===== src/rtl/clb_cfg_loader.sv =====
// Serial CLB configuration loader: hunts a sync byte, captures a 37-bit frame plus parity, applies it on good parity.
// Outputs registered on K; CFG/DONE update on the parity edge (46 valid bits per frame); DVALID=0 freezes all capture state.
module clb_cfg_loader #(
  parameter logic [7:0] SYNC = 8'hB2,
  parameter int         CFGW = 37
) (
  input  logic            K,
  input  logic            RSTN,
  input  logic            DIN,
  input  logic            DVALID,
  output logic [CFGW-1:0] CFG,
  output logic            DONE,
  output logic            ERR,
  output logic            BUSY
);

  // CLB power-on configuration: MEM, COMBOPT, MUX2..6SEL, O2M_0, O2M_1, DQMUX, FLOPORLATCH
  localparam logic [CFGW-1:0] CFG_RST = {16'h0116, 2'b00, 2'b10, 2'b10, 2'b10, 2'b00, 2'b00,
                                         3'b000, 3'b111, 2'b00, 1'b0};
  localparam logic [5:0] LAST_BIT = 6'(CFGW - 1);

  typedef enum logic [1:0] {
    IDLE  = 2'd0,
    LOAD  = 2'd1,
    CHECK = 2'd2
  } state_t;

  state_t          state;
  logic [7:0]      window;
  logic [CFGW-1:0] shadow;
  logic [5:0]      cnt;
  logic            par;
  logic [7:0]      win_next;

  assign win_next = {window[6:0], DIN};

  always_ff @(posedge K or negedge RSTN) begin
    if (!RSTN) begin
      state  <= IDLE;
      window <= 8'h00;
      shadow <= '0;
      cnt    <= 6'd0;
      par    <= 1'b0;
      CFG    <= CFG_RST;
      DONE   <= 1'b0;
      ERR    <= 1'b0;
      BUSY   <= 1'b0;
    end else begin
      DONE <= 1'b0;
      if (DVALID) begin
        case (state)
          IDLE: begin
            window <= win_next;
            if (win_next == SYNC) begin
              state <= LOAD;
              cnt   <= 6'd0;
              par   <= 1'b0;
              ERR   <= 1'b0;
              BUSY  <= 1'b1;
            end
          end
          LOAD: begin
            shadow <= {shadow[CFGW-2:0], DIN};
            par    <= par ^ DIN;
            if (cnt == LAST_BIT) begin
              state <= CHECK;
            end else begin
              cnt <= cnt + 6'd1;
            end
          end
          CHECK: begin
            // Even parity over payload plus parity bit means the running parity equals the parity bit.
            if (par == DIN) begin
              CFG  <= shadow;
              DONE <= 1'b1;
            end else begin
              ERR <= 1'b1;
            end
            state  <= IDLE;
            window <= 8'h00;
            BUSY   <= 1'b0;
          end
          default: begin
            state <= IDLE;
          end
        endcase
      end
    end
  end

endmodule


===== config.mk =====
export PLATFORM = asap7
export DESIGN_NAME = clb_cfg_loader
export DESIGN_NICKNAME = d
export VERILOG_FILES = /design/src/rtl/clb_cfg_loader.sv
export SDC_FILE = /design/constraint.sdc
export NUM_CORES = 1
export LEC_CHECK = 0
export BUFFER_PORTS_ARGS = -buffer_cell BUFx2_ASAP7_75t_R
export CORE_UTILIZATION = 59
export CORNER = WC
export DETAILED_ROUTE_END_ITERATION = 8
export MAX_ROUTING_LAYER = M5
export PLACE_DENSITY = 0.85
export SLEW_MARGIN = 0
export SYNTH_ARGS = -nofsm -noshare
export SYNTH_HDL_FRONTEND = slang
export SYNTH_SLANG_ARGS = --single-unit

===== constraint.sdc =====
# times in ps, capacitances in fF
create_clock -name K -period 380 [get_ports K]
set_input_delay 76 -clock K [delete_from_list [all_inputs] [get_ports K]]
set_output_delay 76 -clock K [all_outputs]
set_load 5 [all_outputs]

===== asap7_excerpts/config.mk =====
# Some lines of asap7/config.mk
# The design's config.mk overrides what is set with ?=.
export DONT_USE_CELLS          = *x1p*_ASAP7* *xp*_ASAP7*
export DONT_USE_CELLS          += SDF* ICG*
export IO_PLACER_H             ?= M4
export IO_PLACER_V             ?= M5
export PLACE_DENSITY ?= 0.60
export MIN_ROUTING_LAYER       ?= M2
export MIN_CLK_ROUTING_LAYER   ?= M4
export MAX_ROUTING_LAYER       ?= M7

===== asap7_excerpts/tech.lef =====
# Some lines of asap7/lef/asap7_tech_1x_201209.lef
LAYER M1
  TYPE ROUTING ;
  DIRECTION VERTICAL ;
  PITCH 0.036 ;
  WIDTH 0.018 ;
END M1
LAYER M2
  TYPE ROUTING ;
  DIRECTION HORIZONTAL ;
  WIDTH 0.018 ;
  PITCH 0.045 0.036 ;
END M2
LAYER M3
  TYPE ROUTING ;
  DIRECTION VERTICAL ;
  PITCH 0.036 ;
  WIDTH 0.018 ;
END M3
LAYER M4
  TYPE ROUTING ;
  DIRECTION HORIZONTAL ;
  PITCH 0.048 ;
  WIDTH 0.024 ;
END M4
LAYER M5
  TYPE ROUTING ;
  DIRECTION VERTICAL ;
  PITCH 0.048 ;
  WIDTH 0.024 ;
END M5
LAYER M6
  TYPE ROUTING ;
  DIRECTION HORIZONTAL ;
  PITCH 0.064 ;
  WIDTH 0.032 ;
END M6
LAYER M7
  TYPE ROUTING ;
  DIRECTION VERTICAL ;
  PITCH 0.064 ;
  WIDTH 0.032 ;
  TYPE ROUTING ;
  DIRECTION VERTICAL ;
END M7
# Some lines of asap7/lef/asap7sc7p5t_28_R_1x_220121a.lef
SITE asap7sc7p5t
  CLASS CORE ;
  SIZE 0.054 BY 0.270 ;
END asap7sc7p5t

===== asap7_excerpts/setRC.tcl =====
# Some lines of asap7/setRC.tcl
# kohm/um and fF/um, for estimates until the routed wires are extracted.
set_layer_rc -layer M2 -resistance 4.62311E-02 -capacitance 1.84542E-01
set_layer_rc -layer M3 -resistance 3.63251E-02 -capacitance 1.53955E-01
set_layer_rc -layer M4 -resistance 2.03083E-02 -capacitance 1.89434E-01
set_layer_rc -layer M5 -resistance 1.93005E-02 -capacitance 1.71593E-01
set_layer_rc -layer M6 -resistance 1.18619E-02 -capacitance 1.76146E-01
set_layer_rc -layer M7 -resistance 1.25311E-02 -capacitance 1.47030E-01
set_wire_rc -signal -resistance 3.23151E-02 -capacitance 1.73323E-01
set_wire_rc -clock -resistance 5.13971E-02 -capacitance 1.44549E-01

===== asap7_excerpts/cells.lib =====
/* An excerpt, not the whole library; the values are those that the flow read. Cells: for some kinds
   of gate, the type with the most instances after synthesis (run 1). It also covers part of the
   worst setup path after layout (run 1). Some of that path's arcs have their delay table, in full.
   Where several tables fit an arc's edges, the slowest sets its delay; tables that set no delay on
   this path are left out. Units and nominal conditions, the same in each file, are given once.
   Everything else is left out. */
/* asap7/lib/NLDM/asap7sc7p5t_INVBUF_RVT_SS_nldm_220122.lib.gz */
library (asap7sc7p5t_INVBUF_RVT_SS_nldm_211120) {
  delay_model : table_lookup;
  capacitive_load_unit (1,ff);
  leakage_power_unit : "1pW";
  time_unit : "1ps";
  voltage_unit : "1V";
  input_threshold_pct_fall : 50;
  input_threshold_pct_rise : 50;
  nom_temperature : 100;
  nom_voltage : 0.63;
  output_threshold_pct_fall : 50;
  output_threshold_pct_rise : 50;
  slew_lower_threshold_pct_fall : 10;
  slew_lower_threshold_pct_rise : 10;
  slew_upper_threshold_pct_fall : 90;
  slew_upper_threshold_pct_rise : 90;
  operating_conditions (PVT_0P63V_100C) {
    process : 1;
    temperature : 100;
    voltage : 0.63;
  }
  cell (INVx1_ASAP7_75t_R) {
    area : 0.04374;
    leakage_power () {
      value : 707.158;
    }
    pin (Y) {
      direction : output;
      function : "!A";
    }
    pin (A) {
      direction : input;
      capacitance : 0.578766;
    }
  }
}
/* asap7/lib/NLDM/asap7sc7p5t_OA_RVT_SS_nldm_211120.lib.gz */
library (asap7sc7p5t_OA_RVT_SS_nldm_211120) {
  lu_table_template (delay_template_7x7_x1) {
    variable_1 : input_net_transition;
    variable_2 : total_output_net_capacitance;
  }
  cell (OA21x2_ASAP7_75t_R) {
    area : 0.10206;
    leakage_power () {
      value : 2495.68;
    }
    pin (Y) {
      direction : output;
      function : "(A1 * B) + (A2 * B)";
      timing () {
        related_pin : "B";
        timing_sense : positive_unate;
        timing_type : combinational;
        when : "(A1 * !A2)";
        cell_rise (delay_template_7x7_x1) {
          index_1 ("5, 10, 20, 40, 80, 160, 320");
          index_2 ("1.44, 2.88, 5.76, 11.52, 23.04, 46.08, 92.16");
          values ( \
            "31.3748, 37.1879, 47.3201, 66.2706, 103.404, 177.302, 324.842", \
            "32.7354, 38.5181, 48.6489, 67.6206, 104.745, 178.646, 326.18", \
            "35.238, 41.0318, 51.1656, 70.1338, 107.277, 181.18, 328.713", \
            "40.1875, 45.9779, 56.11, 75.0625, 112.223, 186.125, 333.661", \
            "48.4416, 54.4008, 64.7197, 83.7389, 120.904, 194.813, 342.381", \
            "60.4605, 66.692, 77.1917, 96.3661, 133.995, 207.638, 355.171", \
            "77.876, 84.6309, 95.6108, 115.022, 152.373, 226.569, 374.313" \
          );
        }
      }
    }
    pin (A1) {
      direction : input;
      capacitance : 0.513005;
    }
    pin (A2) {
      direction : input;
      capacitance : 0.542924;
    }
    pin (B) {
      direction : input;
      capacitance : 0.531608;
    }
  }
}
/* asap7/lib/NLDM/asap7sc7p5t_SEQ_RVT_SS_nldm_220123.lib */
library (asap7sc7p5t_SEQ_RVT_SS_nldm_220123) {
  cell (DFFASRHQNx1_ASAP7_75t_R) {
    area : 0.37908;
    leakage_power () {
      value : 4004.39;
    }
    pin (QN) {
      direction : output;
      function : "IQN";
    }
    pin (CLK) {
      direction : input;
      capacitance : 0.433982;
    }
    pin (D) {
      direction : input;
      capacitance : 0.527811;
    }
    pin (RESETN) {
      direction : input;
      capacitance : 0.704025;
    }
    pin (SETN) {
      direction : input;
      capacitance : 1.02641;
    }
    ff (IQN,IQNN) {
      clear : "!SETN";
      clocked_on : "CLK";
      next_state : "!D";
      preset : "!RESETN";
    }
  }
}
/* asap7/lib/NLDM/asap7sc7p5t_SIMPLE_RVT_SS_nldm_211120.lib.gz */
library (asap7sc7p5t_SIMPLE_RVT_SS_nldm_211120) {
  lu_table_template (delay_template_7x7_x1) {
    variable_1 : input_net_transition;
    variable_2 : total_output_net_capacitance;
  }
  cell (AND3x1_ASAP7_75t_R) {
    area : 0.08748;
    leakage_power () {
      value : 1507.8;
    }
    pin (Y) {
      direction : output;
      function : "(A * B * C)";
    }
    pin (A) {
      direction : input;
      capacitance : 0.548668;
    }
    pin (B) {
      direction : input;
      capacitance : 0.511133;
    }
    pin (C) {
      direction : input;
      capacitance : 0.510343;
    }
  }
  cell (NAND2x1_ASAP7_75t_R) {
    area : 0.08748;
    leakage_power () {
      value : 1019.9;
    }
    pin (Y) {
      direction : output;
      function : "(!A) + (!B)";
      timing () {
        related_pin : "B";
        timing_sense : negative_unate;
        timing_type : combinational;
        cell_rise (delay_template_7x7_x1) {
          index_1 ("5, 10, 20, 40, 80, 160, 320");
          index_2 ("0.72, 1.44, 2.88, 5.76, 11.52, 23.04, 46.08");
          values ( \
            "12.3744, 17.2705, 26.6898, 45.2205, 82.0822, 155.694, 302.851", \
            "13.9611, 18.9133, 28.3629, 46.9443, 83.8282, 157.491, 304.64", \
            "17.548, 22.3197, 31.8669, 50.5575, 87.4359, 161.049, 308.168", \
            "23.1055, 29.3877, 39.2225, 57.8283, 94.6082, 168.332, 315.63", \
            "30.7731, 39.3122, 52.6255, 72.7843, 109.539, 182.741, 330.503", \
            "41.2719, 53.0757, 71.5333, 99.1841, 140.36, 213.306, 360.3", \
            "56.4957, 71.9807, 96.7436, 134.789, 192.036, 275.345, 422.132" \
          );
        }
      }
    }
    pin (A) {
      direction : input;
      capacitance : 0.924899;
    }
    pin (B) {
      direction : input;
      capacitance : 0.924444;
    }
  }
}

# Use of the excerpt's cells after synthesis (run 1)
# cell n area_um2
set synth_cell_usage {}
lappend synth_cell_usage {DFFASRHQNx1 93 35.254}
lappend synth_cell_usage {INVx1 56 2.449}
lappend synth_cell_usage {AND3x1 43 3.762}
lappend synth_cell_usage {NAND2x1 42 3.674}
lappend synth_cell_usage {OA21x2 39 3.980}
lappend synth_cell_usage {{other types (26)} 110 12.728}
lappend synth_cell_usage {{all cells} 383 61.848}

# Slew, load and delay along the final worst setup path (run 1)
# Extracted parasitics: loads include the wires, and delays are computed at the effective capacitance, not at the whole load.
dict set report layout_path_start {
  path_type {reg2reg}
  launch_clk_at_ps 104.9
}
# cell arc edge_in_out input_wire_delay_ps in_slew_ps fanout load_cap_fF cell_delay_ps
set layout_arcs {}
lappend layout_arcs {DFFASRHQNx1 {CLK -> QN} {rise -> fall} 0.0 65.9 2 2.14 116.1}
lappend layout_arcs {XOR2x1 {A -> Y} {fall -> fall} 0.2 53.2 1 0.59 45.3}
lappend layout_arcs {AND3x1 {C -> Y} {fall -> fall} 0.0 20.8 2 1.67 33.0}
lappend layout_arcs {AND2x6 {B -> Y} {fall -> fall} 0.1 23.7 10 13.67 48.9}
lappend layout_arcs {BUFx6f {A -> Y} {fall -> fall} 2.6 36.1 14 11.57 43.0}
lappend layout_arcs {NAND2x1 {B -> Y} {fall -> rise} 0.8 27.8 1 0.76 20.0}
lappend layout_arcs {OA21x2 {B -> Y} {rise -> rise} 0.1 32.7 1 0.74 35.6}
dict set report layout_path_end {
  t_arrival_ps 450.6
  t_required_ps 457.3
  setup_slack_ps 6.7
}

==> results of run 1 <==
-- layout make-up --
cell class / instances / area share, %
well taps: 74 / 2.93
clock buffers: 14 / 1.84
multi-input cells: 205 / 28.9
tie cells: 93 / 5.53
flip-flops and latches: 93 / 47.9
clock inverters: 2 / 0.238
repair buffers: 80 / 9.18
inverters: 58 / 3.51
-- how the worst max path moves through the flow --
stage	startpoint	to	slack, ps	cells past startpoint
after floorplan	par$_DFFE_PN0P_	CFG[10]$_DFFE_PN0P_	19	7
after global placement	state[0]$_DFFE_PN0P_	cnt[3]$_DFFE_PN0P_	14	6
after detailed placement	DIN	CFG[34]$_DFFE_PN0P_	9	7
after CTS	state[0]$_DFFE_PN0P_	cnt[1]$_DFFE_PN0P_	1	5
after global routing	par$_DFFE_PN0P_	CFG[13]$_DFFE_PN0P_	-1	6
final	par$_DFFE_PN0P_	CFG[13]$_DFFE_PN0P_	7	6
-- power by group --
group	leakage (uW)	switching [uW]	internal [uW]
registers	0.227	26.1	227
clock network	0.0240	71.8	47.4
logic	0.485	77.1	53.1
-- per-stage QoR --
stage / cell area [um^2] / util [%] / cells
floorplan: 65.9 / - / 475
CTS: 72.4 / 71.0 / 611
global placement: 70.6 / 69.2 / 591
finish: 73.6 / 72.2 / 619
global route: 73.6 / 72.2 / 619
detailed placement: 70.6 / 69.2 / 591
-- state kept, by name, summed over array words and instances (netlist names) --
register,count
cnt,6
shadow,37
CFG,37
BUSY,1
state,2
ERR,1
DONE,1
par,1
window,7
-- cells by family (layout without fill, tap and decap cells) --
kind of cell | count (synthesis) | in the layout
simple gates | 106 | 106
xor+xnor | 1 | 1
flops | 93 | 93
buf+inv | 84 | 154
compound gates | 98 | 98
other cells | 1 | 93
-- layout by cell type, fill, tap and decap left out, drive strengths merged --
cell,synthesis,final
AND2,7,7
AND3,43,43
AND4,3,3
AND5,2,2
AO21,5,5
AO221,3,3
AO32,4,4
AOI21,37,37
BUF,26,94
DFFASRHQN,93,93
INV,58,60
NAND2,43,43
NAND3,1,1
NOR2,2,2
OA21,39,39
OA211,1,1
OA22,1,1
OAI21,3,3
OAI22,5,5
OR2,1,1
OR3,3,3
OR4,1,1
TIEHI,1,93
XOR2,1,1
-- worst max-delay path, stage by stage (launching register included) --
cell         delay [ps]
DFFASRHQNx1         116
XOR2x1               45
AND3x1               33
AND2x6               49
BUFx6f               43
NAND2x1              20
OA21x2               36
-- what timing repair did --
| action | CTS | global route |
|---|---|---|
| endpoints found under the setup margin | 1 | 31 |
| endpoints found under the hold margin | 6 | 2 |
| cloned | 0 | 0 |
| pin swaps | 0 | 3 |
| gates resized for setup | 0 | 7 |
| setup buffers | 2 | 6 |
| hold buffers | 2 | 2 |
-- routing by layer --
layer  vias to the layer above  global-route usage, %  share of wire (%)
M4                          36                   2.62                 11
M5                           0                   3.07                3.5
M6                           0                      -                  0
M7                           -                      -                  0
M2                        2202                   18.6                 34
M1                        1465                      -                  -
M3                         254                   17.1                 52
==> results.py, run 1 <==
metrics = {
    "status": {
        "outcome": "finished clean",
    },
    "final_layout": {
        "layout-drive-gt1-share_pct": 28.1,
        "area_delta_synth_final_pct": 19.0,
        "regArea_um2": 35.3,
        "fill_cells": 461,
        "antenna_cells": 0,
        "multi_input_area_um2": 21.2,
        "layout.nets": 544,
    },
    "clocking": {
        "clk_pin_slew_worst_paths_ps": 66,
        "cts_buffer_depth": 2,
        "cts_tree": "built",
        "root_buffer": "BUFx2",
        "h-tree-depth": 3,
        "cts_buffers": 9,
        "cts.sinks": 93,
        "clk_latency_ps": 105,
    },
    "placed_design": {
        "hpwl_um": 703,
        "gp_congestion": 0.565,
        "pre_cts_slack_ps": 9.18,
        "io_buffers": 43,
    },
    "synthesis": {
        "synthCells": 383,
        "synth_fa_ha_area_share_pct": 0,
        "synth_xor_xnor_area_share_pct": 0.283,
        "yosysMostFrequentCell": "DFFASRHQNx1",
        "synth.ff_latch_count": 93,
        "yosys_most_used_dff": "DFFASRHQNx1",
        "synth_comb_area_leader": "compound AO/OA/AOI/OAI gates",
        "async_reset_ff_share_pct": 100,
        "synth_compound_area_share_pct": 17.8,
        "netlist_area_um2": 61.8,
        "synth-simple-area-share_pct": 15.9,
        "ys_seq_area_share_pct": 57.0,
        "yosys_warnings": 1,
        "netlist.top_cell.by_area": "DFFASRHQNx1",
        "synth_cell_type_count": 31,
        "synth.area.top_cells": "DFFASRHQNx1 57%, AOI21x1 7.0%, OA21x2 6.4%, AND3x1 6.1%, NAND2x1 5.9%",
        "syn_avg_cell_area_um2": 0.161,
        "synth_top_area_share_pct": 57.0,
        "synth_common_cells": "93 x DFFASRHQNx1, 56 x INVx1, 43 x AND3x1, 42 x NAND2x1, 39 x OA21x2",
    },
    "worst_setup_path": {
        "timing.rr.end": "CFG[13]$_DFFE_PN0P_",
        "critical_path.max_fanout": 14,
        "crit_required_ps": 457,
        "r2r_cells": 6,
        "cp-end-kind": "register",
        "r2r_start": "par$_DFFE_PN0P_",
        "reg2reg_slack_ps": 7,
        "worstSetupPathType": "reg -> reg",
        "arrival_ps": 451,
        "start_kind": "register",
    },
    "timing": {
        "slew_headroom_pct": 40.1,
        "fin_worst_skew_ps": 11.9,
        "finalHoldWorstSlack_ps": 21.0,
        "fin_crit_sh_pct": 98.2,
        "fin_setup_tns_ps": 0,
        "fin_crit_ps": 373,
        "clock.fmax_mhz": 2680,
        "finalSetupViolations": 0,
        "worst_pin_slew_ps": 192,
        "hold_violations": 0,
        "drv_slew": 0,
        "worst_slack_ps": 6.72,
        "grt_setup_unrepaired": "yes",
    },
    "global_routing": {
        "overflow": 0,
        "grt_max_degree": 52,
        "grt_first_pass_wirelength_mm": 1.66,
        "grt_util_all_layers_pct": 11.0,
        "grt_pass1_vias": 3632,
    },
    "power": {
        "ir_drop_uv": 2560,
        "leakage_uw": 0.736,
        "power_per_cell_area_nw_per_um2": 6840,
        "finalPower_uw": 503,
    },
    "detailed_routing": {
        "vias": 3957,
        "dr_wl_m3_um": 506,
        "drt_iter0_markers": 90,
        "drcViolationCount": 0,
        "first_pass_iters": 3,
        "vias_per_cell": 6.39,
        "drt_wl_total_um": 980,
        "wl_m4_um": 106,
        "m2Wirelength_um": 333,
        "wl_per_cell_um": 1.58,
        "ant_nets": 0,
    },
    "die": {
        "io_pins": 44,
        "dieHeight_um": 12.2,
        "rows": 37,
        "coreArea_um2": 102,
        "initial_core_util_pct": 60.7,
        "design.die.area_um2": 150,
        "die_x_um": 12.2,
    },
    "job": {
        "maxCapViolations": 0,
    },
    "worst_hold_path": {
        "min_path_type": "in -> async",
    },
}
Note: power is estimated with default switching activity, not from simulation.
==> inputs of run 2 (changes only) <==
CAP_MARGIN = 20   (was unset)
REMOVE_ABC_BUFFERS = 1   (was unset)
==> run 2 against run 1 <==
Effect of this change:
- hold slack worse by 10 ps
- combinational power down 5%
- critical path depth unchanged
- clock skew decreased by 2.2 ps
- first-iteration DRC count up 40%
- global-route usage is 0.42 points lower
- core utilization decreased by 1.3 points
==> results.py, run 2 (synthesis results as in run 1) <==
metrics = {
    "global_routing": {
        "use_m2_pct": 18.5,
        "overflow": 0,
        "m3_usage_pct": 16.1,
        "grt-busiest-layer": "M2",
        "grt_util_all_layers_pct": 10.6,
        "grt_first_pass_wirelength_mm": 1.60,
        "grtUsagem4_pct": 2.06,
        "grt_max_degree": 37,
        "grt_pass1_vias": 3567,
    },
    "timing": {
        "clock.fmax_mhz": 2650,
        "fin_setup_tns_ps": 0,
        "finalSetupViolations": 0,
        "fin_worst_skew_ps": 9.64,
        "fin_crit_sh_pct": 99.4,
        "drv_slew": 0,
        "slew_headroom_pct": 59.0,
        "fin_crit_ps": 378,
        "worst_pin_slew_ps": 131,
        "hold_violations": 0,
        "grt_setup_unrepaired": "yes",
    },
    "power": {
        "power_frac_seq_pct": 52.2,
        "p_switching_uw": 167,
        "ir_drop_uv": 2580,
        "leakage_uw": 0.701,
        "combPwrFrac_pct": 25.9,
        "p_clk_share_pct": 21.9,
        "power_per_cell_area_nw_per_um2": 6710,
        "internal_power_uw": 317,
        "netSwitchingFraction_pct": 34.5,
    },
    "clocking": {
        "clk_pin_slew_worst_paths_ps": 60,
        "cts.sinks": 93,
        "clk_latency_ps": 99,
        "cts_buffers": 9,
        "cts_resized": 0,
        "cts_buffer_depth": 2,
        "h-tree-depth": 3,
        "root_buffer": "BUFx2",
        "cts_tree": "built",
    },
    "placed_design": {
        "dpl.cell_count": 589,
        "hpwl_um": 685,
        "gp_congestion": 0.565,
        "io_buffers": 43,
    },
    "worst_setup_path": {
        "worstSetupPathType": "reg -> reg",
        "crit_required_ps": 451,
        "start_kind": "register",
        "arrival_ps": 449,
        "critical_path.max_fanout": 17,
        "cp-end-kind": "register",
    },
    "status": {
        "outcome": "finished clean",
    },
    "detailed_routing": {
        "vias": 3837,
        "wl_m4_um": 98,
        "dr_wl_m3_um": 470,
        "drt_iter0_markers": 126,
        "wl_per_cell_um": 1.55,
        "m2Wirelength_um": 335,
        "drcViolationCount": 0,
        "ant_nets": 0,
        "drt_wl_total_um": 941,
        "vias_per_cell": 6.30,
        "first_pass_iters": 4,
    },
    "worst_hold_path": {
        "min_path_type": "in -> async",
    },
    "die": {
        "dieHeight_um": 12.2,
        "rows": 37,
        "io_pins": 44,
        "design.die.area_um2": 150,
        "coreArea_um2": 102,
        "initial_core_util_pct": 60.7,
        "die_x_um": 12.2,
    },
    "final_layout": {
        "reg_top3": "CFG: 37 flops, shadow: 37 flops, window: 7 flops",
        "antenna_cells": 0,
        "area_delta_synth_final_pct": 16.8,
        "layout_common_cells": "93 x DFFASRHQNx1, 93 x TIEHIx1, 71 x BUFx2",
        "layoutNonFillerInstCount": 609,
        "layout.nets": 535,
        "fill_cells": 500,
        "layout-drive-gt1-share_pct": 26.5,
    },
    "job": {
        "maxCapViolations": 0,
    },
}
[run 2: cell count changes in the layout (fill, tap and decap cells not counted)]
cell	change
INVx4	-2
BUFx5	+1
BUFx3	-7
BUFx12f	-3
BUFx2	-4
BUFx6f	+6
AND5x2	-1
BUFx10	-1
BUFx4f	-1
AND5x1	+1
AND2x4	+1
INVx2	+1
AND2x6	-1
[run 2: metal layers]
layer	up-vias	part of all wire (%)
M7	-	0
M1	1446	-
M3	232	50
M2	2124	36
M5	0	3.8
M6	0	0
M4	35	10
[run 2: power by group through the flow]
| stage | Combinational, uW | Clock (uW) | Sequential (uW) |
|---|---|---|---|
| floorplan | 89.1 | 0 | 259 |
| global placement | 122 | 0 | 259 |
| detailed placement | 124 | 0 | 260 |
| CTS | 125 | 108 | 253 |
| global route | 132 | 116 | 255 |
| finish | 125 | 106 | 253 |
[run 2: through the flow]
stage	cell area (um^2)	util (%)	total power (uW)	worst slack [ps]	hold WS, ps
floorplan	62.9	-	348	-172	33.2
global placement	70.6	69.2	380	12.8	83.1
detailed placement	70.6	69.2	383	6.31	83.8
CTS	72.1	70.7	486	2.18	8.03
global route	72.2	70.8	503	-5.76	2.19
finish	72.2	70.8	485	2.10	10.8
[run 2: cell type report]
class | count | area (um^2) | share of cell area [%]
multi-input cells | 205 | 21.0 | 29.1
inverters | 58 | 2.57 | 3.55
clock inverters | 1 | 0.0729 | 0.101
tie cells | 93 | 4.07 | 5.63
clock buffers | 14 | 1.22 | 1.70
well taps | 74 | 2.16 | 2.99
repair buffers | 71 | 5.86 | 8.11
flip-flops and latches | 93 | 35.3 | 48.8
[run 2: final timing paths]
check,startpoint,end,slack (ps),cells after the start
worst max register to register,par$_DFFE_PN0P_,CFG[29]$_DFFE_PN1P_,2,6
worst min-delay path,RSTN,CFG[19]$_DFFE_PN0P_,11,2
min in group K,DVALID,state[0]$_DFFE_PN0P_,17,3
worst min register to register,window[3]$_DFFE_PN0P_,window[3]$_DFFE_PN0P_,82,1
worst max-delay path,par$_DFFE_PN0P_,CFG[29]$_DFFE_PN1P_,2,6
max in group asynchronous,RSTN,window[3]$_DFFE_PN0P_,222,3
[run 2: worst max-delay path, cell delays in order (launching register included)]
cell and delay (ps):
DFFASRHQNx1 113, XOR2x1 46, AND3x1 33, AND2x4 48, BUFx6f 47, NAND2x1 22, OA21x2 35
[run 2: repair_timing]
action	CTS	global route
pin swaps	0	1
setup buffers	1	2
endpoints found under the setup margin	1	22
hold endpoints to repair	23	0
hold buffers	2	0
==> inputs of run 3 (changes only) <==
RECOVER_POWER = 50   (was unset)
==> run 3 against run 2 <==
Effect of this change:
- first-iteration DRC count shrank 10%
- clock skew up 0.78 ps
- die area unchanged
- highest routed layer unchanged
==> results.py, run 3 (synthesis results as in run 1) <==
metrics = {
    "die": {
        "rows": 37,
        "design.die.area_um2": 150,
        "dieHeight_um": 12.2,
        "initial_core_util_pct": 60.7,
        "die_x_um": 12.2,
        "io_pins": 44,
        "coreArea_um2": 102,
    },
    "power": {
        "leakage_uw": 0.698,
        "ir_drop_uv": 2570,
        "power_per_cell_area_nw_per_um2": 6720,
    },
    "clocking": {
        "h-tree-depth": 3,
        "cts_buffers": 9,
        "root_buffer": "BUFx2",
        "clk_pin_slew_worst_paths_ps": 59,
        "cts_buffer_depth": 2,
        "clk_latency_ps": 100,
        "cts.sinks": 93,
        "cts_tree": "built",
    },
    "worst_setup_path": {
        "reg2reg_slack_ps": 2,
        "cp-end-kind": "register",
        "worstSetupPathType": "reg -> reg",
        "crit_required_ps": 452,
        "crit_start": "par$_DFFE_PN0P_",
        "r2r_cells": 6,
        "arrival_ps": 450,
        "start_kind": "register",
        "r2r_start": "par$_DFFE_PN0P_",
        "critical_path.max_fanout": 17,
        "timing.rr.end": "CFG[29]$_DFFE_PN1P_",
    },
    "final_layout": {
        "reg_top3": "CFG: 37 flops, shadow: 37 flops, window: 7 flops",
        "fill_cells": 502,
        "antenna_cells": 0,
        "layout-drive-gt1-share_pct": 26.5,
        "area_delta_synth_final_pct": 16.6,
        "design_area_um2": 72.1,
        "layout_common_cells": "93 x DFFASRHQNx1, 93 x TIEHIx1, 73 x BUFx2",
        "layout.nets": 535,
    },
    "timing": {
        "finalSetupViolations": 0,
        "grt_setup_unrepaired": "yes",
        "fin_worst_skew_ps": 10.4,
        "fin_crit_sh_pct": 99.5,
        "worst_pin_slew_ps": 228,
        "clock.fmax_mhz": 2650,
        "slew_headroom_pct": 28.7,
        "drv_slew": 0,
        "finalHoldWorstSlack_ps": 16.7,
        "hold_violations": 0,
        "fin_crit_ps": 378,
    },
    "placed_design": {
        "io_buffers": 43,
        "place_area_um2": 70.6,
        "hpwl_um": 685,
        "gp_congestion": 0.565,
    },
    "job": {
        "maxCapViolations": 0,
    },
    "detailed_routing": {
        "drt_iter0_markers": 113,
        "wl_per_cell_um": 1.54,
        "vias": 3828,
        "ant_nets": 0,
        "drt_wl_total_um": 940,
        "vias_per_cell": 6.29,
        "drcViolationCount": 0,
        "first_pass_iters": 4,
    },
    "global_routing": {
        "grt_util_all_layers_pct": 10.6,
        "overflow": 0,
        "grt_first_pass_wirelength_mm": 1.60,
        "grt_pass1_vias": 3567,
        "grt_max_degree": 37,
    },
    "status": {
        "outcome": "finished clean",
    },
    "worst_hold_path": {
        "min_path_type": "in -> reg",
        "hold_depth": 3,
        "hold_end": "state[0]$_DFFE_PN0P_",
        "min_from": "DVALID",
    },
}
==> run 3: changes by cell type in the layout (fill, tap and decap cells not counted) <==
cell / change
BUFx2: +2
BUFx4: -1
BUFx6f: -1
==> run 3: worst max-delay path, stage by stage, from the launching register on <==
cell and delay, ps:
DFFASRHQNx1 113, XOR2x1 46, AND3x1 33, AND2x4 48, BUFx6f 47, NAND2x1 22
OA21x2 35
==> run 3: what timing repair did <==
| action | in CTS | in global routing |
|---|---|---|
| gates cloned | 0 | 0 |
| hold endpoints to repair | 23 | 0 |
| setup buffers | 1 | 2 |
| hold buffers | 2 | 0 |
| resized for setup | 0 | 0 |
| pin swaps | 0 | 1 |
| setup endpoints to repair | 1 | 22 |
==> run 3: stage by stage <==
step | setup TNS, ps | setup slack [ps] | utilization [%] | total power (uW) | instances
6_report | 0 | 2.00 | 70.7 | 485 | 609
5_1_grt | -66.6 | -5.76 | 70.7 | 503 | 609
4_1_cts | 0 | 2.18 | 70.7 | 486 | 607
3_5_place_dp | 0 | 6.31 | 69.2 | 383 | 589
3_3_place_gp | 0 | 12.8 | 69.2 | 380 | 589
2_1_floorplan | -5653 | -172 | - | 348 | 449
==> run 3: routing by layer <==
layer  vias up  GRT usage [%]  routed length, um
M1        1446              -                  -
M2        2118           18.5                333
M3         231           16.1                475
M4          33           2.06                 96
M5           0           3.23                 35
M6           0              -                  0
M7           -              -                  0
==> run 3: power by group <==
group	internal, uW	total (uW)	switching [uW]
sequential	227	253	26.3
combinational	50.5	125	74.2
clock	39.3	106	66.9
total	317	485	167
==> run 3: how the worst max path moves through the flow <==
stage	end	slack, ps
5_1_grt	CFG[34]$_DFFE_PN0P_	-6
3_3_place_gp	CFG[17]$_DFFE_PN0P_	13
4_1_cts	CFG[29]$_DFFE_PN1P_	2
2_1_floorplan	cnt[2]$_DFFE_PN0P_	-172
3_5_place_dp	CFG[25]$_DFFE_PN1P_	6
6_report	CFG[29]$_DFFE_PN1P_	2
==> run 3: area by class of cell <==
| type | instances | area, um^2 | share of cell area [%] |
|---|---|---|---|
| Clock buffer | 14 | 1.22 | 1.70 |
| Sequential cell | 93 | 35.3 | 48.9 |
| Clock inverter | 1 | 0.0729 | 0.101 |
| Timing Repair Buffer | 71 | 5.76 | 7.98 |
| Inverter | 58 | 2.57 | 3.56 |
| Tap cell | 74 | 2.16 | 2.99 |
| Multi-Input combinational cell | 205 | 21.0 | 29.1 |
| Tie cell | 93 | 4.07 | 5.64 |
